===== src/rtl/muldiv_pkg.sv =====
// muldiv_pkg: shared types for the iterative multiply/divide sequencer.
// Opcodes, FSM states and the divide-by-zero result.
package muldiv_pkg;

  typedef enum logic [1:0] {
    OP_MUL   = 2'b00,
    OP_UMULH = 2'b01,
    OP_UDIV  = 2'b10,
    OP_RSVD  = 2'b11
  } op_t;

  typedef enum logic [1:0] {
    S_IDLE = 2'b00,
    S_RUN  = 2'b01,
    S_DONE = 2'b10
  } state_t;

  // Replicated across the result width; ARMv8 defines x/0 as zero.
  localparam bit DIV0_RESULT = 1'b0;

endpackage


===== src/rtl/muldiv_if.sv =====
// muldiv_if: request/response bundle between decode/EX and the
// multiply/divide sequencer.
interface muldiv_if
  import muldiv_pkg::*;
#(
  parameter int WIDTH = 64
) ();

  logic             start;
  op_t              op;
  logic [WIDTH-1:0] a;
  logic [WIDTH-1:0] b;
  logic             flush;
  logic             busy;
  logic             done;
  logic [WIDTH-1:0] result;
  logic             stall;

  modport master (
    output start, op, a, b, flush,
    input  busy, done, result, stall
  );

  modport slave (
    input  start, op, a, b, flush,
    output busy, done, result, stall
  );

endinterface


===== src/rtl/muldiv_step.sv =====
// muldiv_step: one shift-add multiply or restoring divide iteration
// over the {hi,lo} working pair, sharing a single adder width.
module muldiv_step #(
  parameter int WIDTH = 64
) (
  input  logic [WIDTH-1:0] hi,
  input  logic [WIDTH-1:0] lo,
  input  logic [WIDTH-1:0] b,
  input  logic             is_div,
  output logic [WIDTH-1:0] hi_nxt,
  output logic [WIDTH-1:0] lo_nxt
);

  logic [WIDTH:0]   sum;
  logic [WIDTH:0]   shl;
  logic [WIDTH-1:0] diff;

  always_comb begin
    sum  = {1'b0, hi} + (lo[0] ? {1'b0, b} : '0);
    shl  = {hi, lo[WIDTH-1]};
    // remainder stays below b, so the low bits of the difference suffice
    diff = shl[WIDTH-1:0] - b;
    hi_nxt = sum[WIDTH:1];
    lo_nxt = {sum[0], lo[WIDTH-1:1]};
    if (is_div) begin
      if (shl >= {1'b0, b}) begin
        hi_nxt = diff;
        lo_nxt = {lo[WIDTH-2:0], 1'b1};
      end else begin
        hi_nxt = shl[WIDTH-1:0];
        lo_nxt = {lo[WIDTH-2:0], 1'b0};
      end
    end
  end

endmodule


===== src/rtl/muldiv_seq.sv =====
// muldiv_seq: WIDTH-cycle MUL/UMULH/UDIV sequencer for the EX stage;
// stalls the front of the pipe until the result is ready.
module muldiv_seq
  import muldiv_pkg::*;
#(
  parameter int WIDTH = 64,
  parameter int CNT_W = $clog2(WIDTH)
) (
  input  logic     clk,
  input  logic     reset,
  muldiv_if.slave  bus
);

  localparam logic [CNT_W-1:0] LAST = CNT_W'(WIDTH - 1);

  state_t           state, state_n;
  logic [CNT_W-1:0] cnt;
  logic [WIDTH-1:0] hi, lo, bq, res;
  logic [WIDTH-1:0] hi_n, lo_n;
  op_t              opq;
  logic             accept, div0, last;

  muldiv_step #(.WIDTH(WIDTH)) u_step (
    .hi     (hi),
    .lo     (lo),
    .b      (bq),
    .is_div (opq == OP_UDIV),
    .hi_nxt (hi_n),
    .lo_nxt (lo_n)
  );

  always_comb begin
    state_n = state;
    accept  = 1'b0;
    div0    = 1'b0;
    last    = 1'b0;
    unique case (state)
      S_IDLE: begin
        if (bus.start && !bus.flush && bus.op != OP_RSVD) begin
          accept  = 1'b1;
          div0    = (bus.op == OP_UDIV) && (bus.b == '0);
          state_n = div0 ? S_DONE : S_RUN;
        end
      end
      S_RUN: begin
        if (bus.flush) begin
          state_n = S_IDLE;
        end else if (cnt == LAST) begin
          last    = 1'b1;
          state_n = S_DONE;
        end
      end
      S_DONE:  state_n = S_IDLE;
      default: state_n = S_IDLE;
    endcase
  end

  always_ff @(posedge clk) begin
    if (reset) begin
      state <= S_IDLE;
      cnt   <= '0;
      hi    <= '0;
      lo    <= '0;
      bq    <= '0;
      opq   <= OP_MUL;
      res   <= '0;
    end else begin
      state <= state_n;
      if (accept) begin
        hi  <= '0;
        lo  <= bus.a;
        bq  <= bus.b;
        opq <= bus.op;
        cnt <= '0;
        if (div0) res <= {WIDTH{DIV0_RESULT}};
      end else if (state == S_RUN && !bus.flush) begin
        hi  <= hi_n;
        lo  <= lo_n;
        cnt <= cnt + 1'b1;
        if (last) res <= (opq == OP_UMULH) ? hi_n : lo_n;
      end
    end
  end

  assign bus.busy   = (state != S_IDLE);
  assign bus.done   = (state == S_DONE) && !bus.flush;
  assign bus.result = res;
  assign bus.stall  = bus.busy |
                      (bus.start && state == S_IDLE &&
                       bus.op != OP_RSVD);

endmodule


===== src/flat_wrapper.sv =====
// flat-port wrapper written by rule: the top's interface ports become plain ports
module muldiv_seq_flat import muldiv_pkg::*;
#(
  parameter int WIDTH = 64,
  parameter int CNT_W = $clog2(WIDTH)
)
  (clk, reset, bus_start, bus_op, bus_a, bus_b, bus_flush, bus_busy, bus_done, bus_result, bus_stall);
  muldiv_if #(.WIDTH(WIDTH)) bus_i ();
  input  logic clk;
  input  logic reset;
  input wire logic [$bits(bus_i.start)-1:0] bus_start;
  input wire logic [$bits(bus_i.op)-1:0] bus_op;
  input wire logic [$bits(bus_i.a)-1:0] bus_a;
  input wire logic [$bits(bus_i.b)-1:0] bus_b;
  input wire logic [$bits(bus_i.flush)-1:0] bus_flush;
  output wire logic [$bits(bus_i.busy)-1:0] bus_busy;
  output wire logic [$bits(bus_i.done)-1:0] bus_done;
  output wire logic [$bits(bus_i.result)-1:0] bus_result;
  output wire logic [$bits(bus_i.stall)-1:0] bus_stall;
  assign bus_i.start = bus_start;
  assign bus_i.op = bus_op;
  assign bus_i.a = bus_a;
  assign bus_i.b = bus_b;
  assign bus_i.flush = bus_flush;
  assign bus_busy = bus_i.busy;
  assign bus_done = bus_i.done;
  assign bus_result = bus_i.result;
  assign bus_stall = bus_i.stall;
  muldiv_seq #(.WIDTH(WIDTH), .CNT_W(CNT_W)) u_core (.clk(clk), .reset(reset), .bus(bus_i));
endmodule

===== config.mk =====
export PLATFORM = asap7
export DESIGN_NAME = muldiv_seq_flat
export DESIGN_NICKNAME = d
export VERILOG_FILES = /design/src/rtl/muldiv_pkg.sv /design/src/rtl/muldiv_if.sv /design/src/rtl/muldiv_step.sv /design/src/rtl/muldiv_seq.sv /design/src/flat_wrapper.sv
export SDC_FILE = /design/constraint.sdc
export NUM_CORES = 1
export LEC_CHECK = 0
export BUFFER_PORTS_ARGS = -buffer_cell BUFx2_ASAP7_75t_R
export CORE_MARGIN = 1
export CORE_UTILIZATION = 41
export CORNER = BC
export DETAILED_ROUTE_END_ITERATION = 10
export PLACE_DENSITY = 0.68
export SLEW_MARGIN = 20
export SYNTH_ARGS = -nofsm -noshare
export SYNTH_HDL_FRONTEND = slang
export SYNTH_SLANG_ARGS = --single-unit

===== constraint.sdc =====
# times in ps, capacitances in fF
create_clock -name clk -period 650 [get_ports clk]
set_clock_uncertainty 10 [all_clocks]
set_input_delay 130 -clock clk [delete_from_list [all_inputs] [get_ports clk]]
set_output_delay 130 -clock clk [all_outputs]
set_load 2 [all_outputs]

===== asap7_excerpts/config.mk =====
# Some lines of asap7/config.mk
# The design's config.mk overrides what is set with ?=.
export DONT_USE_CELLS          = *x1p*_ASAP7* *xp*_ASAP7*
export DONT_USE_CELLS          += SDF* ICG*
export MIN_ROUTING_LAYER       ?= M2
export MIN_CLK_ROUTING_LAYER   ?= M4
export MAX_ROUTING_LAYER       ?= M7

===== asap7_excerpts/tech.lef =====
# Some lines of asap7/lef/asap7_tech_1x_201209.lef
LAYER M1
  TYPE ROUTING ;
  DIRECTION VERTICAL ;
  PITCH 0.036 ;
  WIDTH 0.018 ;
END M1
LAYER M2
  TYPE ROUTING ;
  DIRECTION HORIZONTAL ;
  WIDTH 0.018 ;
  PITCH 0.045 0.036 ;
END M2
LAYER M3
  TYPE ROUTING ;
  DIRECTION VERTICAL ;
  PITCH 0.036 ;
  WIDTH 0.018 ;
END M3
LAYER M4
  TYPE ROUTING ;
  DIRECTION HORIZONTAL ;
  PITCH 0.048 ;
  WIDTH 0.024 ;
END M4
LAYER M5
  TYPE ROUTING ;
  DIRECTION VERTICAL ;
  PITCH 0.048 ;
  WIDTH 0.024 ;
END M5
LAYER M6
  TYPE ROUTING ;
  DIRECTION HORIZONTAL ;
  PITCH 0.064 ;
  WIDTH 0.032 ;
END M6
LAYER M7
  TYPE ROUTING ;
  DIRECTION VERTICAL ;
  PITCH 0.064 ;
  WIDTH 0.032 ;
  TYPE ROUTING ;
  DIRECTION VERTICAL ;
END M7
# Some lines of asap7/lef/asap7sc7p5t_28_R_1x_220121a.lef
SITE asap7sc7p5t
  CLASS CORE ;
  SIZE 0.054 BY 0.270 ;
END asap7sc7p5t

===== asap7_excerpts/setRC.tcl =====
# Some lines of asap7/setRC.tcl
# kohm/um and fF/um, for estimates until the routed wires are extracted.
set_layer_rc -layer M2 -resistance 4.62311E-02 -capacitance 1.84542E-01
set_layer_rc -layer M3 -resistance 3.63251E-02 -capacitance 1.53955E-01
set_layer_rc -layer M4 -resistance 2.03083E-02 -capacitance 1.89434E-01
set_layer_rc -layer M5 -resistance 1.93005E-02 -capacitance 1.71593E-01
set_layer_rc -layer M6 -resistance 1.18619E-02 -capacitance 1.76146E-01
set_layer_rc -layer M7 -resistance 1.25311E-02 -capacitance 1.47030E-01
set_wire_rc -signal -resistance 3.23151E-02 -capacitance 1.73323E-01
set_wire_rc -clock -resistance 5.13971E-02 -capacitance 1.44549E-01

===== asap7_excerpts/cells.lib =====
/* An excerpt, not the whole library; the values are those that the flow read. It holds, for a
   selection of cell families, the type with the most instances after synthesis of the first run.
   Some cells of the worst setup path after synthesis of the first run are included. Some of that
   path's arcs have their delay table, with only the index points near the path's slews and loads.
   Of an arc's conditions, only those that set its delay on the path are kept. Further tables are
   examples, with their first few index points only. Units and nominal conditions, the same in each
   file, are given once. Everything else is left out. */
/* asap7/lib/NLDM/asap7sc7p5t_AO_RVT_FF_nldm_211120.lib.gz */
library (asap7sc7p5t_AO_RVT_FF_nldm_211120) {
  delay_model : table_lookup;
  capacitive_load_unit (1,ff);
  leakage_power_unit : "1pW";
  time_unit : "1ps";
  voltage_unit : "1V";
  nom_temperature : 0;
  nom_voltage : 0.77;
  operating_conditions (PVT_0P77V_0C) {
    process : 1;
    temperature : 0;
    voltage : 0.77;
  }
  cell (AO21x1_ASAP7_75t_R) {
    area : 0.08748;
    leakage_power () {
      value : 82.0151;
    }
    pin (Y) {
      direction : output;
      function : "(A1 * A2) + (B)";
    }
    pin (A1) {
      direction : input;
      capacitance : 0.620008;
    }
    pin (A2) {
      direction : input;
      capacitance : 0.634173;
    }
    pin (B) {
      direction : input;
      capacitance : 0.634463;
    }
  }
}
/* asap7/lib/NLDM/asap7sc7p5t_INVBUF_RVT_FF_nldm_220122.lib.gz */
library (asap7sc7p5t_INVBUF_RVT_FF_nldm_211120) {
  lu_table_template (delay_template_7x7_x1) {
    variable_1 : input_net_transition;
    variable_2 : total_output_net_capacitance;
  }
  cell (BUFx12f_ASAP7_75t_R) {
    area : 0.26244;
    pin (Y) {
      direction : output;
      function : "A";
      timing () {
        related_pin : "A";
        timing_sense : positive_unate;
        timing_type : combinational;
        cell_fall (delay_template_7x7_x1) {
          index_1 ("5, 10, 20");
          index_2 ("5.76, 11.52");
          values ( \
            "12.252, 13.9989", \
            "13.8548, 15.603", \
            "16.8647, 18.6264" \
          );
        }
      }
    }
    pin (A) {
      direction : input;
      capacitance : 2.60175;
    }
  }
}
/* asap7/lib/NLDM/asap7sc7p5t_OA_RVT_FF_nldm_211120.lib.gz */
library (asap7sc7p5t_OA_RVT_FF_nldm_211120) {
  lu_table_template (delay_template_7x7_x1) {
    variable_1 : input_net_transition;
    variable_2 : total_output_net_capacitance;
  }
  cell (OA211x2_ASAP7_75t_R) {
    area : 0.11664;
    pin (Y) {
      direction : output;
      function : "(A1 * B * C) + (A2 * B * C)";
      timing () {
        related_pin : "B";
        timing_sense : positive_unate;
        timing_type : combinational;
        when : "(A1 * A2 * C)";
        cell_fall (delay_template_7x7_x1) {
          index_1 ("5, 10");
          index_2 ("1.44, 2.88");
          values ( \
            "25.5709, 28.4498", \
            "27.1545, 30.0301" \
          );
        }
      }
    }
    pin (A1) {
      direction : input;
      capacitance : 0.541166;
    }
    pin (A2) {
      direction : input;
      capacitance : 0.570419;
    }
    pin (B) {
      direction : input;
      capacitance : 0.437017;
    }
    pin (C) {
      direction : input;
      capacitance : 0.447261;
    }
  }
}
/* asap7/lib/NLDM/asap7sc7p5t_SIMPLE_RVT_FF_nldm_211120.lib.gz */
library (asap7sc7p5t_SIMPLE_RVT_FF_nldm_250407) {
  lu_table_template (delay_template_7x7) {
    variable_1 : input_net_transition;
    variable_2 : total_output_net_capacitance;
  }
  power_lut_template (power_template_7x7) {
    variable_1 : input_transition_time;
    variable_2 : total_output_net_capacitance;
  }
  cell (AND2x2_ASAP7_75t_R) {
    area : 0.08748;
    cell_leakage_power : 91.3895;
    leakage_power () {
      value : 91.3895;
    }
    pin (Y) {
      direction : output;
      function : "(A * B)";
      internal_power () {
        related_pin : "B";
        rise_power (power_template_7x7) {
          index_1 ("5, 10, 20");
          index_2 ("1.44, 2.88");
          values ( \
            "0.577474, 0.596758", \
            "0.568742, 0.585598", \
            "0.557753, 0.568179" \
          );
        }
      }
    }
    pin (A) {
      direction : input;
      capacitance : 0.565527;
    }
    pin (B) {
      direction : input;
      capacitance : 0.577011;
    }
  }
  cell (OR4x1_ASAP7_75t_R) {
    area : 0.10206;
    pin (Y) {
      direction : output;
      function : "(A) + (B) + (C) + (D)";
      timing () {
        related_pin : "A";
        timing_sense : positive_unate;
        timing_type : combinational;
        cell_fall (delay_template_7x7) {
          index_1 ("5, 10");
          index_2 ("0.72, 1.44");
          values ( \
            "21.6998, 24.5747", \
            "22.7491, 25.6279" \
          );
        }
      }
    }
    pin (A) {
      direction : input;
      capacitance : 0.65693;
    }
    pin (B) {
      direction : input;
      capacitance : 0.613645;
    }
    pin (C) {
      direction : input;
      capacitance : 0.612334;
    }
    pin (D) {
      direction : input;
      capacitance : 0.630443;
    }
  }
  cell (XNOR2x1_ASAP7_75t_R) {
    area : 0.17496;
    pin (Y) {
      direction : output;
      function : "(A * B) + (!A * !B)";
      timing () {
        related_pin : "B";
        timing_sense : positive_unate;
        timing_type : combinational;
        when : "A";
        cell_fall (delay_template_7x7) {
          index_1 ("5, 10, 20");
          index_2 ("0.72, 1.44, 2.88, 5.76");
          values ( \
            "12.7984, 14.541, 17.7088, 23.6464", \
            "14.4769, 16.2106, 19.374, 25.3237", \
            "17.4439, 19.1772, 22.3421, 28.3124" \
          );
        }
      }
    }
    pin (A) {
      direction : input;
      capacitance : 1.68122;
    }
    pin (B) {
      direction : input;
      capacitance : 1.69924;
    }
  }
}
/* asap7/lib/NLDM/asap7sc7p5t_SEQ_RVT_FF_nldm_220123.lib */
library (asap7sc7p5t_SEQ_RVT_FF_nldm_220123) {
  power_lut_template (passive_power_template_7x1) {
    variable_1 : input_transition_time;
  }
  cell (DFFHQNx1_ASAP7_75t_R) {
    area : 0.2916;
    leakage_power () {
      value : 150.698;
    }
    pin (QN) {
      direction : output;
      function : "IQN";
    }
    pin (CLK) {
      direction : input;
      capacitance : 0.52201;
      internal_power () {
        when : "(!D * !QN)";
        fall_power (passive_power_template_7x1) {
          index_1 ("5, 10, 20");
          values ( \
            "0.729938, 0.724046, 0.718802" \
          );
        }
      }
    }
    pin (D) {
      direction : input;
      capacitance : 0.62135;
    }
    ff (IQN,IQNN) {
      clocked_on : "CLK";
      next_state : "!D";
    }
  }
}

**Use of the excerpt's cells after synthesis of the first run**

Cells by type:

| cell | number | area of all instances (um^2) |
|---|---|---|
| AND2x2 | 309 | 27.031 |
| AO21x1 | 288 | 25.194 |
| DFFHQNx1 | 266 | 77.566 |
| OA211x2 | 179 | 20.879 |
| OR4x1 | 27 | 2.756 |
| XNOR2x1 | 20 | 3.499 |
| BUFx12f | 1 | 0.262 |
| other types (45) | 2440 | 258.868 |
| total | 3530 | 416.055 |

**Slew, load and delay along the worst setup path after synthesis of the first run**

Ideal clock, no wire load.

- Path type: reg-to-reg
- Clock arrival at the launching flip-flop: 0.0 ps

Arc by arc:

| cell | arc | transitions | input slew (ps) | fanout | load capacitance (fF) | arc delay (ps) | arrival at the output (ps) |
|---|---|---|---|---|---|---|---|
| DFFHQNx1 | CLK to QN | rise to fall | 0.0 | 1 | 1.33 | 33.7 | 33.7 |
| BUFx6f | A to Y | fall to fall | 16.7 | 9 | 10.23 | 19.2 | 52.9 |
| BUFx12f | A to Y | fall to fall | 12.3 | 10 | 10.83 | 16.1 | 69.0 |
| BUFx6f | A to Y | fall to fall | 9.1 | 10 | 7.04 | 15.3 | 84.2 |
| BUFx6f | A to Y | fall to fall | 9.4 | 10 | 7.87 | 15.8 | 100.0 |
| BUFx3 | A to Y | fall to fall | 10.1 | 10 | 8.66 | 20.6 | 120.6 |
| BUFx3 | A to Y | fall to fall | 17.4 | 10 | 7.72 | 22.0 | 142.6 |
| BUFx2 | A to Y | fall to fall | 16.1 | 10 | 6.82 | 24.2 | 166.8 |
| BUFx2 | A to Y | fall to fall | 19.9 | 10 | 7.70 | 26.5 | 193.3 |
| OR2x2 | B to Y | fall to fall | 22.1 | 1 | 1.65 | 21.6 | 214.9 |
| FAx1 | CI to CON | fall to rise | 9.1 | 2 | 1.77 | 20.3 | 235.2 |
| INVx1 | A to Y | rise to fall | 37.1 | 3 | 1.87 | 14.2 | 249.4 |
| OA21x2 | A2 to Y | fall to fall | 17.5 | 1 | 0.65 | 19.2 | 268.6 |
| OA21x2 | A2 to Y | fall to fall | 6.3 | 2 | 1.65 | 17.6 | 286.2 |
| OA211x2 | A2 to Y | fall to fall | 8.6 | 3 | 2.21 | 24.7 | 310.9 |
| OA221x2 | B1 to Y | fall to fall | 13.2 | 2 | 1.23 | 23.9 | 334.8 |
| OR4x1 | A to Y | fall to fall | 9.6 | 2 | 1.18 | 24.5 | 359.3 |
| AND2x2 | A to Y | fall to fall | 12.3 | 3 | 2.08 | 18.3 | 377.6 |
| OA211x2 | A1 to Y | fall to fall | 8.8 | 2 | 1.54 | 23.3 | 400.9 |
| OA21x2 | A1 to Y | fall to fall | 11.5 | 1 | 1.70 | 18.8 | 419.7 |
| XNOR2x1 | B to Y | fall to fall | 8.8 | 2 | 1.70 | 16.4 | 436.1 |
| AO21x1 | A1 to Y | fall to fall | 13.2 | 1 | 0.43 | 15.8 | 451.9 |
| OA211x2 | B to Y | fall to fall | 6.0 | 1 | 0.62 | 24.3 | 476.1 |

- Arrival: 476.1 ps
- Data required time: 629.9 ps
- Path slack: 153.8 ps

==> Flow_metrics.wiki, run 1 <==
{| class="wikitable"
! Metric !! Value
|-
| Outcome || complete, no violations
|-
| Total number of nets in the final design || 3616
|-
| Die Height || 33.86 um
|-
| Deepest clock path buffer count || 3
|-
| Data arrival time of the critical path || 543 ps
|-
| Fin area || 426.2 sq um
|-
| Max-slew violation total from the final report || 0
|-
| Final setup violation count || 0
|-
| Crit Path Category || reg -> reg
|-
| WL M4 || 1.685 mm
|-
| Clock tree from TritonCTS || built
|-
| RSZ-0062 raised after global routing || false
|-
| Highest routing layer actually used || M6
|-
| Top cell type by total area after synthesis || DFFHQNx1_ASAP7_75t_R
|-
| Post-detailed-placement half-perimeter wirelength || 9.789 mm
|-
| Hold violation count in the final report || 0
|-
| Overall routed net length || 12.67 mm
|-
| Placement Rows || 117
|-
| Min-Delay Path Class || reg -> reg
|-
| Leak pwr || 310.6 nW
|-
| Number of H-tree branching levels || 1
|-
| RePlAce Congestion || 0.6646
|-
| Wire length of the first global-routing pass || 17.84 mm
|-
| Count of instances resized after the clock tree is built || 0
|-
| Worst Setup Start Kind || flop
|-
| Total Die Area || 1146 sq um
|-
| # IOs || 201
|-
| Ratio of routed vias to standard cells || 9.030
|-
| Pwr/cell area || 4779 nW/um^2
|-
| Starting density of the core || 0.4141
|-
| Area post-placement || 418.4 sq um
|-
| Final worst path period share || 0.7624
|-
| Async set-reset flop share out of synthesis || 0
|-
| Most instantiated flip-flop cell in the synthesis netlist || DFFHQNx1_ASAP7_75t_R
|-
| Layout area overhead || 2.439%
|-
| Worst-skew pair later-pin latency || 72 ps
|-
| Required @ worst endpoint || 697 ps
|-
| Crit path max fanout || 71
|-
| Antenna Diode Count || 0
|-
| Crit-path slowest cell || DFFHQNx3_ASAP7_75t_R
|-
| Number of warnings reported in the yosys synthesis log || 1
|-
| Time the final worst path needs with I/O delays and setup || 495.5 ps
|-
| Number of detailed-route iterations in the first pass || 5
|-
| Headroom to the max-slew limit || 0.2212
|-
| Post-CTS setup buffer count || 0
|-
| Sum of overflow across all layers after global routing || 0
|-
| Leading post-synthesis cells by cell area || DFFHQNx1_ASAP7_75t_R 19%, XNOR2x2_ASAP7_75t_R 8.2%, AND2x2_ASAP7_75t_R 6.5%, AO21x1_ASAP7_75t_R 6.1%, OA211x2_ASAP7_75t_R 5.0%
|-
| Iteration-0 DRC count of the detailed router || 876
|-
| Number of nets still failing antenna checks after routing || 0
|-
| Total core area || 1005 sq um
|-
| Total power after layout || 2.037 mW
|-
| Fraction of layout instances using a drive strength above 1 || 0.4344
|-
| Final worst hold slack || 26.95 ps
|-
| CP Capture Type || flop
|-
| Average footprint of a synthesized cell || 0.1179 sq um
|-
| Die X-Extent || 33.86 um
|-
| DRC violations left || 0
|-
| Measured slew at the worst slew-check pin || 249.2 ps
|-
| Post-Synthesis Net Count || 3666
|-
| Final core area utilization || 0.4242
|-
| TritonCTS Sinks || 266
|-
| Largest net degree at the start of global routing || 87
|-
| Peak supply drop || 4073 uV
|-
| Synth Instances || 3530
|-
| Area fraction of the dominant cell type after synthesis || 0.1864
|-
| Max Cap Violations || 0
|-
| Total clock buffers created by CTS || 18
|-
| Post-synthesis sequential area ratio || 0.1864
|-
| Clock transition at the registers of the reported paths || 16 ps
|-
| Routed length on M3 || 5.935 mm
|-
| Vias after detailed routing || 34.18k
|-
| Vias in the first global route || 28.40k
|-
| Aggregate global-route resource usage || 0.1257
|-
| Cells along the critical path || BUFx6f -> NOR2x1 -> XNOR2x2 -> AO32x1 -> AND2x2 -> INVx1 -> OA21x2 -> OAI21x1 -> AO21x1 -> XOR2x2 -> NAND2x1 -> OA211x2 -> AOI211x1
|-
| M2 WL || 4.756 mm
|-
| Highest achievable clock rate || 2018 MHz
|-
| Flip-flop and latch count after synthesis || 266
|-
| Detailed-route wire length per cell || 3.348 um
|-
| Cell variety after synth || 52
|-
| Buffers on Ports || 200
|-
| Total negative setup slack || 0 ps
|-
| Delay contributed by the slowest stage of the critical path || 88 ps
|-
| Synth Cell Area || 416.1 sq um
|-
| Hold buffer count at cts || 0
|-
| Clock root cell || BUFx8_ASAP7_75t_R
|}
[cells in the final DEF (no fill, tap or decap), types with 6 or more instances in the layout]
master / instances
AO32x1_ASAP7_75t_R: 71
AO221x1_ASAP7_75t_R: 39
AND4x1_ASAP7_75t_R: 35
XNOR2x2_ASAP7_75t_R: 214
BUFx6f_ASAP7_75t_R: 7
XOR2x2_ASAP7_75t_R: 94
OA31x2_ASAP7_75t_R: 14
INVx1_ASAP7_75t_R: 192
AO211x2_ASAP7_75t_R: 6
AO22x1_ASAP7_75t_R: 87
OA211x2_ASAP7_75t_R: 179
OR5x1_ASAP7_75t_R: 9
AO21x1_ASAP7_75t_R: 288
OAI21x1_ASAP7_75t_R: 77
OA21x2_ASAP7_75t_R: 183
OR2x2_ASAP7_75t_R: 126
INVx2_ASAP7_75t_R: 15
NOR2x1_ASAP7_75t_R: 213
AOI22x1_ASAP7_75t_R: 13
XNOR2x1_ASAP7_75t_R: 20
AOI221x1_ASAP7_75t_R: 11
AND2x2_ASAP7_75t_R: 309
AO31x2_ASAP7_75t_R: 7
OR4x1_ASAP7_75t_R: 27
DFFHQNx1_ASAP7_75t_R: 264
AOI21x1_ASAP7_75t_R: 121
NAND3x1_ASAP7_75t_R: 11
AND3x1_ASAP7_75t_R: 170
BUFx16f_ASAP7_75t_R: 16
AOI211x1_ASAP7_75t_R: 33
OAI22x1_ASAP7_75t_R: 21
OR3x1_ASAP7_75t_R: 73
BUFx2_ASAP7_75t_R: 201
NAND2x1_ASAP7_75t_R: 184
OA22x2_ASAP7_75t_R: 10
MAJx2_ASAP7_75t_R: 79
BUFx3_ASAP7_75t_R: 17
AND5x1_ASAP7_75t_R: 8
[cells by family after synthesis]
logic type	count (synthesis)	share of synthesized area
compound gates	1169	0.3248
xor+xnor	330	0.1280
fa+ha+maj	81	0.02590
buf+inv	503	0.08007
flops	266	0.1864
simple gates	1181	0.2548
[where the power goes]
group | internal [mW] | switching, mW | total [mW]
Clock | 0.268 | 0.271 | 0.540
Sequential | 0.649 | 0.0675 | 0.717
Combinational | 0.396 | 0.384 | 0.781
[layer usage]
layer	track usage	vias to the layer above
M6	0	0
M3	0.2492	2621
M5	0.01825	6
M7	0	-
M2	0.3098	19030
M4	0.03354	238
M1	-	12290
[path summary, 6_finish.rpt]
path / slack [ps] / end / startpoint / depth (start not counted)
worst max-delay path: 154 / u_core.hi[44] / u_core.lo[0] / 13
worst min-delay path: 27 / u_core.bus.result[33] / u_core.bus.result[33] / 1
worst min register to register: 27 / u_core.bus.result[33] / u_core.bus.result[33] / 1
worst max register to register: 154 / u_core.hi[44] / u_core.lo[0] / 13
[sequential cells by signal, summed over array words and instances, names as in the netlist]
| register | count |
|---|---|
| u_core.cnt | 6 |
| u_core.opq | 2 |
| u_core.bus.result | 64 |
| u_core.bq | 64 |
| u_core.hi | 64 |
| u_core.state | 2 |
| u_core.lo | 64 |
[cell usage after synthesis (27+ instances only)]
| cell | number |
|---|---|
| AND2x2_ASAP7_75t_R | 309 |
| AO21x1_ASAP7_75t_R | 288 |
| DFFHQNx1_ASAP7_75t_R | 266 |
| BUFx2_ASAP7_75t_R | 223 |
| XNOR2x2_ASAP7_75t_R | 214 |
| NOR2x1_ASAP7_75t_R | 213 |
| INVx1_ASAP7_75t_R | 194 |
| NAND2x1_ASAP7_75t_R | 186 |
| OA21x2_ASAP7_75t_R | 183 |
| OA211x2_ASAP7_75t_R | 179 |
| AND3x1_ASAP7_75t_R | 172 |
| OR2x2_ASAP7_75t_R | 126 |
| AOI21x1_ASAP7_75t_R | 121 |
| XOR2x2_ASAP7_75t_R | 94 |
| AO22x1_ASAP7_75t_R | 87 |
| MAJx2_ASAP7_75t_R | 79 |
| OAI21x1_ASAP7_75t_R | 77 |
| OR3x1_ASAP7_75t_R | 75 |
| AO32x1_ASAP7_75t_R | 71 |
| BUFx3_ASAP7_75t_R | 40 |
| AO221x1_ASAP7_75t_R | 39 |
| AND4x1_ASAP7_75t_R | 35 |
| AOI211x1_ASAP7_75t_R | 33 |
| OR4x1_ASAP7_75t_R | 27 |
[area by class of cell]
class / instances / area (sq um)
clock inverters: 10 / 1.866
repair buffers: 225 / 17.53
inverters: 208 / 9.346
clock buffers: 22 / 5.963
fillers: 5079 / 578.5
flip-flops and latches: 266 / 77.61
multi-input cells: 2761 / 305.3
well taps: 293 / 8.544
[through the flow]
step	cells	setup slack [ps]
floorplan	3530	153.8
global placement	3753	169.1
detailed placement	3753	164.3
CTS	3785	190.7
global route	3785	173.2
finish	3785	154.5
[critical path, delay by kind of cell, from the launching register on]
| kind | cells | cell delay, ps |
|---|---|---|
| buffers and inverters | 2 | 49 |
| XOR/XNOR | 2 | 61 |
| flip-flops | 1 | 88 |
| AO/OA/AOI/OAI | 6 | 132 |
| AND/OR/NAND/NOR | 3 | 66 |
(Power assumes the default switching activity.)
==> inputs of run 2 (changes only) <==
--- a/config.mk
+++ b/config.mk
@@ -10,7 +10,7 @@
 export CORE_UTILIZATION = 41
 export CORNER = BC
 export DETAILED_ROUTE_END_ITERATION = 10
-export PLACE_DENSITY = 0.68
+export PLACE_DENSITY = 0.7
 export SLEW_MARGIN = 20
 export SYNTH_ARGS = -nofsm -noshare
 export SYNTH_HDL_FRONTEND = slang
==> constraint.sdc (replaced) <==
# times in ps, capacitances in fF
create_clock -name clk -period 400 [get_ports clk]
set_clock_uncertainty 10 [all_clocks]
set_input_delay 80 -clock clk [delete_from_list [all_inputs] [get_ports clk]]
set_output_delay 80 -clock clk [all_outputs]
set_load 2 [all_outputs]
==> run 2 against run 1 <==
The flow now finishes with violations (negative setup slack). First-iteration DRC count down 7.5%. Non-clock buffer count increased by 226. Combinational power is 81% higher. Critical endpoint unchanged. Largest cell class unchanged. Highest routed layer is now M7.
==> Flow_metrics.wiki, run 2 (synthesis gave the netlist of run 1 again) <==
{| class="wikitable"
! Metric !! Value
|-
| Outcome || finished with violations
|-
| Violations in the final reports || negative setup slack
|-
| Final non-filler cell total || 4008
|-
| RePlAce Congestion || 0.6433
|-
| Final worst path period share || 1.000
|-
| Placement Rows || 117
|-
| Detailed-route wire length per cell || 3.222 um
|-
| Antenna Diode Count || 0
|-
| TritonCTS Sinks || 266
|-
| Final setup violation count || 1
|-
| Overall routed net length || 12.92 mm
|-
| Clock root cell || BUFx8_ASAP7_75t_R
|-
| Depth of the most critical reg-to-reg path || 14
|-
| Iteration-0 DRC count of the detailed router || 810
|-
| Worst flop-to-flop path endpoint || u_core.hi[44]
|-
| Worst-skew pair later-pin latency || 73 ps
|-
| Starting density of the core || 0.4141
|-
| Number of H-tree branching levels || 1
|-
| Worst setup path start || u_core.lo[0]
|-
| Layout area overhead || 7.226%
|-
| Commonest cells after routing, fill and taps aside || 308 x AND2x2_ASAP7_75t_R, 287 x AO21x1_ASAP7_75t_R, 264 x DFFHQNx1_ASAP7_75t_R
|-
| Buffers on Ports || 200
|-
| Vias in the first global route || 29.49k
|-
| Die Height || 33.86 um
|-
| # IOs || 201
|-
| Clock transition at the registers of the reported paths || 21 ps
|-
| Max Cap Violations || 0
|-
| Worst Slack Setup Final || -0.07527 ps
|-
| RSZ-0062 raised after global routing || true
|-
| Aggregate global-route resource usage || 0.1287
|-
| Largest net degree at the start of global routing || 92
|-
| Vias after detailed routing || 35.24k
|-
| Deepest clock path buffer count || 3
|-
| Total number of nets in the final design || 3841
|-
| Ratio of routed vias to standard cells || 8.792
|-
| Crit Path Category || reg -> reg
|-
| Total Die Area || 1146 sq um
|-
| Fraction of layout instances using a drive strength above 1 || 0.4694
|-
| Time the final worst path needs with I/O delays and setup || 400.1 ps
|-
| Worst Hold Launch || bus_b[11]
|-
| Crit path max fanout || 33
|-
| Measured slew at the worst slew-check pin || 224.7 ps
|-
| Leading cell type in the layout, fill and taps excluded || AND2x2_ASAP7_75t_R
|-
| Final core area utilization || 0.4440
|-
| Register-to-Register Setup Slack || -0.08 ps
|-
| Wire length of the first global-routing pass || 18.33 mm
|-
| Peak supply drop || 6690 uV
|-
| Highest achievable clock rate || 2500 MHz
|-
| Headroom to the max-slew limit || 0.2979
|-
| Pwr/cell area || 7460 nW/um^2
|-
| Required @ worst endpoint || 443 ps
|-
| Sum of overflow across all layers after global routing || 0
|-
| Total negative setup slack || -0.07527 ps
|-
| Min-Delay Path Class || in -> reg
|-
| Final worst hold slack || 16.34 ps
|-
| DRC violations left || 0
|-
| Worst Setup Start Kind || flop
|-
| Data arrival time of the critical path || 443 ps
|-
| Max-slew violation total from the final report || 0
|-
| Total core area || 1005 sq um
|-
| Hold buffer count at cts || 0
|-
| Total clock buffers created by CTS || 17
|-
| Post-detailed-placement half-perimeter wirelength || 10.39 mm
|-
| Number of detailed-route iterations in the first pass || 5
|-
| Number of nets still failing antenna checks after routing || 0
|-
| Leak pwr || 338.6 nW
|-
| Hold violation count in the final report || 0
|-
| Clock tree from TritonCTS || built
|-
| Hold Path Cell Cnt || 2
|-
| Number of cells in the design after placement || 3978
|-
| Hold path endpoint || u_core.bq[11]
|-
| Die X-Extent || 33.86 um
|-
| Post-placement setup slack || 12.19 ps
|-
| Startpoint of the worst-slack reg-to-reg timing path || u_core.lo[0]
|-
| CP Capture Type || flop
|}
run 2: power breakdown:
group          switching, mW  total [mW]  internal [mW]
sequential            0.0476        1.10           1.05
combinational          0.707        1.41          0.698
clock                  0.426       0.820          0.394
total                   1.18        3.33           2.15
run 2: layout make-up:
cell class              instances  area (sq um)
well taps                     293         8.544
clock buffers                  20         5.365
clock inverters                 9         1.414
flip-flops and latches        266         77.61
inverters                     208         9.346
fillers                      5126         558.6
repair buffers                451         38.17
multi-input cells            2761         305.7
run 2: what timing repair did:
action / 4_1_cts / 5_1_grt
gates resized for setup: 0 / 8
setup buffers: 0 / 1
endpoints found under the setup margin: 0 / 9
run 2: per-stage QoR:
stage                     total power, mW  cell area (sq um)
final                               3.328              446.1
after CTS                           3.307              445.7
after global routing                3.391              446.1
after detailed placement            2.516              438.9
after global placement              2.512              438.9
after floorplan                     2.288              417.1
run 2: worst max path at each step:
stage | to | slack (ps)
floorplan | u_core.bus.result[61] | -55
global placement | u_core.hi[54] | 14
detailed placement | u_core.bus.result[56] | 12
CTS | u_core.bus.result[42] | 9
global route | u_core.bus.result[54] | -0.5
finish | u_core.hi[44] | -0.08
run 2: metal layers:
| metal | global-route usage | vias to the layer above | routed length, um |
|---|---|---|---|
| M1 | - | 12730 | - |
| M2 | 0.3150 | 19490 | 4701 |
| M3 | 0.2555 | 2793 | 6071 |
| M4 | 0.03504 | 213 | 1832 |
| M5 | 0.02015 | 6 | 307 |
| M6 | 0 | 4 | 0 |
| M7 | 0 | - | 1 |
run 2: critical path: stages (launching register included):
cell and delay [ps]:
DFFHQNx3_ASAP7_75t_R 54, BUFx3_ASAP7_75t_R 24, BUFx10_ASAP7_75t_R 25, NOR2x1_ASAP7_75t_R 18, XNOR2x2_ASAP7_75t_R 29, AO32x1_ASAP7_75t_R 25, AND2x2_ASAP7_75t_R 23, INVx1_ASAP7_75t_R 15
OA21x2_ASAP7_75t_R 20, OAI21x1_ASAP7_75t_R 8, AO21x1_ASAP7_75t_R 25, XOR2x2_ASAP7_75t_R 29, NAND2x1_ASAP7_75t_R 11, OA211x2_ASAP7_75t_R 32, AOI211x1_ASAP7_75t_R 12
==> inputs of run 3 (changes only) <==
--- a/config.mk
+++ b/config.mk
@@ -7,10 +7,10 @@
 export LEC_CHECK = 0
 export BUFFER_PORTS_ARGS = -buffer_cell BUFx2_ASAP7_75t_R
 export CORE_MARGIN = 1
-export CORE_UTILIZATION = 41
+export CORE_UTILIZATION = 35
 export CORNER = BC
 export DETAILED_ROUTE_END_ITERATION = 10
-export PLACE_DENSITY = 0.7
+export PLACE_DENSITY = 0.63
 export SLEW_MARGIN = 20
 export SYNTH_ARGS = -nofsm -noshare
 export SYNTH_HDL_FRONTEND = slang
==> run 3 against run 2 <==
The run now ends clean. Sequential share of layout area shrank 0.052 points. Die area grew 16%. Sequential cell count is the same. Final cell count grew 0.72%. Maximum frequency grew 1.7%. Register-to-register slack gained 7 ps. First-iteration DRC count grew 8.4%. Clock power shrank 1%.
==> Flow_metrics.wiki, run 3 (synthesis gave the netlist of run 1 again) <==
{| class="wikitable"
! Metric !! Value
|-
| Aggregate global-route resource usage || 0.1169
|-
| Commonest cells after routing, fill and taps aside || 308 x AND2x2_ASAP7_75t_R, 288 x AO21x1_ASAP7_75t_R, 264 x DFFHQNx1_ASAP7_75t_R
|-
| Antenna Diode Count || 0
|-
| Iteration-0 DRC count of the detailed router || 878
|-
| Peak supply drop || 3630 uV
|-
| Number of detailed-route iterations in the first pass || 4
|-
| Clock tree from TritonCTS || built
|-
| Clock root cell || BUFx8_ASAP7_75t_R
|-
| Vias in the first global route || 29.46k
|-
| Worst Slack Setup Final || 6.546 ps
|-
| Number of nets still failing antenna checks after routing || 0
|-
| Total power after layout || 3.326 mW
|-
| Worst Setup Start Kind || flop
|-
| Data arrival time of the critical path || 447 ps
|-
| Ratio of routed vias to standard cells || 8.720
|-
| Deepest clock path buffer count || 3
|-
| Number of cells in the design after placement || 4007
|-
| Total clock buffers created by CTS || 17
|-
| # IOs || 201
|-
| Crit path max fanout || 40
|-
| Largest net degree at the start of global routing || 78
|-
| Highest achievable clock rate || 2542 MHz
|-
| Detailed-route wire length per cell || 3.357 um
|-
| Worst-skew pair later-pin latency || 70 ps
|-
| Post-placement setup slack || 10.94 ps
|-
| DRC violations left || 0
|-
| Die Height || 36.48 um
|-
| Fraction of layout instances using a drive strength above 1 || 0.4692
|-
| Max Cap Violations || 0
|-
| Outcome || complete, no violations
|-
| RSZ-0062 raised after global routing || false
|-
| Sum of overflow across all layers after global routing || 0
|-
| Final non-filler cell total || 4037
|-
| Required @ worst endpoint || 454 ps
|-
| Crit path depth || 14
|-
| Hold Path Cell Cnt || 2
|-
| Min-Delay Path Class || in -> reg
|-
| Layout area overhead || 7.548%
|-
| Cells along the critical path || BUFx6f -> BUFx6f -> NOR2x1 -> XNOR2x2 -> AO32x1 -> NAND2x1 -> AO21x1 -> OA31x2 -> OA21x2 -> OA22x2 -> OA21x2 -> XNOR2x2 -> AO21x1 -> OA211x2
|-
| Clock transition at the registers of the reported paths || 16 ps
|-
| Headroom to the max-slew limit || 0.1912
|-
| Crit-path slowest cell || DFFHQNx3_ASAP7_75t_R
|-
| Total core area || 1180 sq um
|-
| FILL cells || 5842
|-
| Measured slew at the worst slew-check pin || 258.8 ps
|-
| Buffers on Ports || 200
|-
| Post-detailed-placement half-perimeter wirelength || 10.99 mm
|-
| Pwr/cell area || 7433 nW/um^2
|-
| Total number of nets in the final design || 3846
|-
| Final core area utilization || 0.3794
|-
| Max-slew violation total from the final report || 0
|-
| Depth of the most critical reg-to-reg path || 14
|-
| Final worst path period share || 0.9836
|-
| Hold buffer count at cts || 0
|-
| Time the final worst path needs with I/O delays and setup || 393.5 ps
|-
| TritonCTS Sinks || 266
|-
| Total Die Area || 1331 sq um
|-
| Placement Rows || 127
|-
| Final setup violation count || 0
|-
| Overall routed net length || 13.55 mm
|-
| Leading cell type in the layout, fill and taps excluded || AND2x2_ASAP7_75t_R
|-
| Starting density of the core || 0.3527
|-
| Vias after detailed routing || 35.20k
|-
| Crit Path Category || reg -> reg
|-
| Final worst hold slack || 20.48 ps
|-
| Hold violation count in the final report || 0
|-
| Number of H-tree branching levels || 1
|-
| CP Capture Type || flop
|-
| Top delay family on crit path || compound AO/OA/AOI/OAI gates
|-
| Leak pwr || 338.7 nW
|-
| Die X-Extent || 36.48 um
|-
| Bufs and invs on worst path || 2
|-
| Wire length of the first global-routing pass || 18.89 mm
|-
| Delay contributed by the slowest stage of the critical path || 55 ps
|-
| RePlAce Congestion || 0.6461
|}
run 3: layer usage:
metal / GRT usage / wire (um)
M3: 0.2320 / 6336
M7: 0 / 0
M2: 0.2911 / 5271
M4: 0.02761 / 1647
M6: 0 / 0
M5: 0.01665 / 295
run 3: layout make-up:
class / instances / area (sq um) / share of cell area
clock buffer: 20 / 5.278 / 0.01180
clock inverter: 8 / 1.764 / 0.003943
tap: 318 / 9.273 / 0.02072
sequential: 266 / 77.61 / 0.1734
timing repair buffer: 456 / 38.72 / 0.08654
inverter: 208 / 9.346 / 0.02089
multi-input combinational: 2761 / 305.5 / 0.6827
run 3: path summary, 6_finish.rpt:
path                                               to  slack [ps]                   from
worst max-delay path            u_core.bus.result[58]           7           u_core.lo[0]
worst min-delay path                    u_core.bq[18]          20              bus_b[18]
worst max register to register  u_core.bus.result[58]           7           u_core.lo[0]
worst min register to register  u_core.bus.result[36]          27  u_core.bus.result[36]
run 3: worst register-to-register path: cells and delay by family (launching register included):
kind / cells / stage delay [ps]
XOR/XNOR: 2 / 57
buffers and inverters: 2 / 45
flip-flops: 1 / 55
AO/OA/AOI/OAI: 8 / 164
AND/OR/NAND/NOR: 2 / 60
run 3: where the power goes:
part,total [mW],switching (mW),internal (mW)
Combinational,1.42,0.716,0.699
Sequential,1.10,0.0437,1.05
Clock,0.812,0.426,0.386
run 3: stage by stage:
stage          instance area [sq um]  setup TNS [ps]
4_1_cts                        447.2               0
5_1_grt                        447.5               0
3_3_place_gp                   440.2               0
6_report                       447.5               0
2_1_floorplan                  417.1           -1503
3_5_place_dp                   440.2               0
run 3: repair_timing:
item / in CTS / in global routing
gates resized for setup: 0 / 0
setup buffers: 0 / 2
endpoints found under the setup margin: 0 / 1
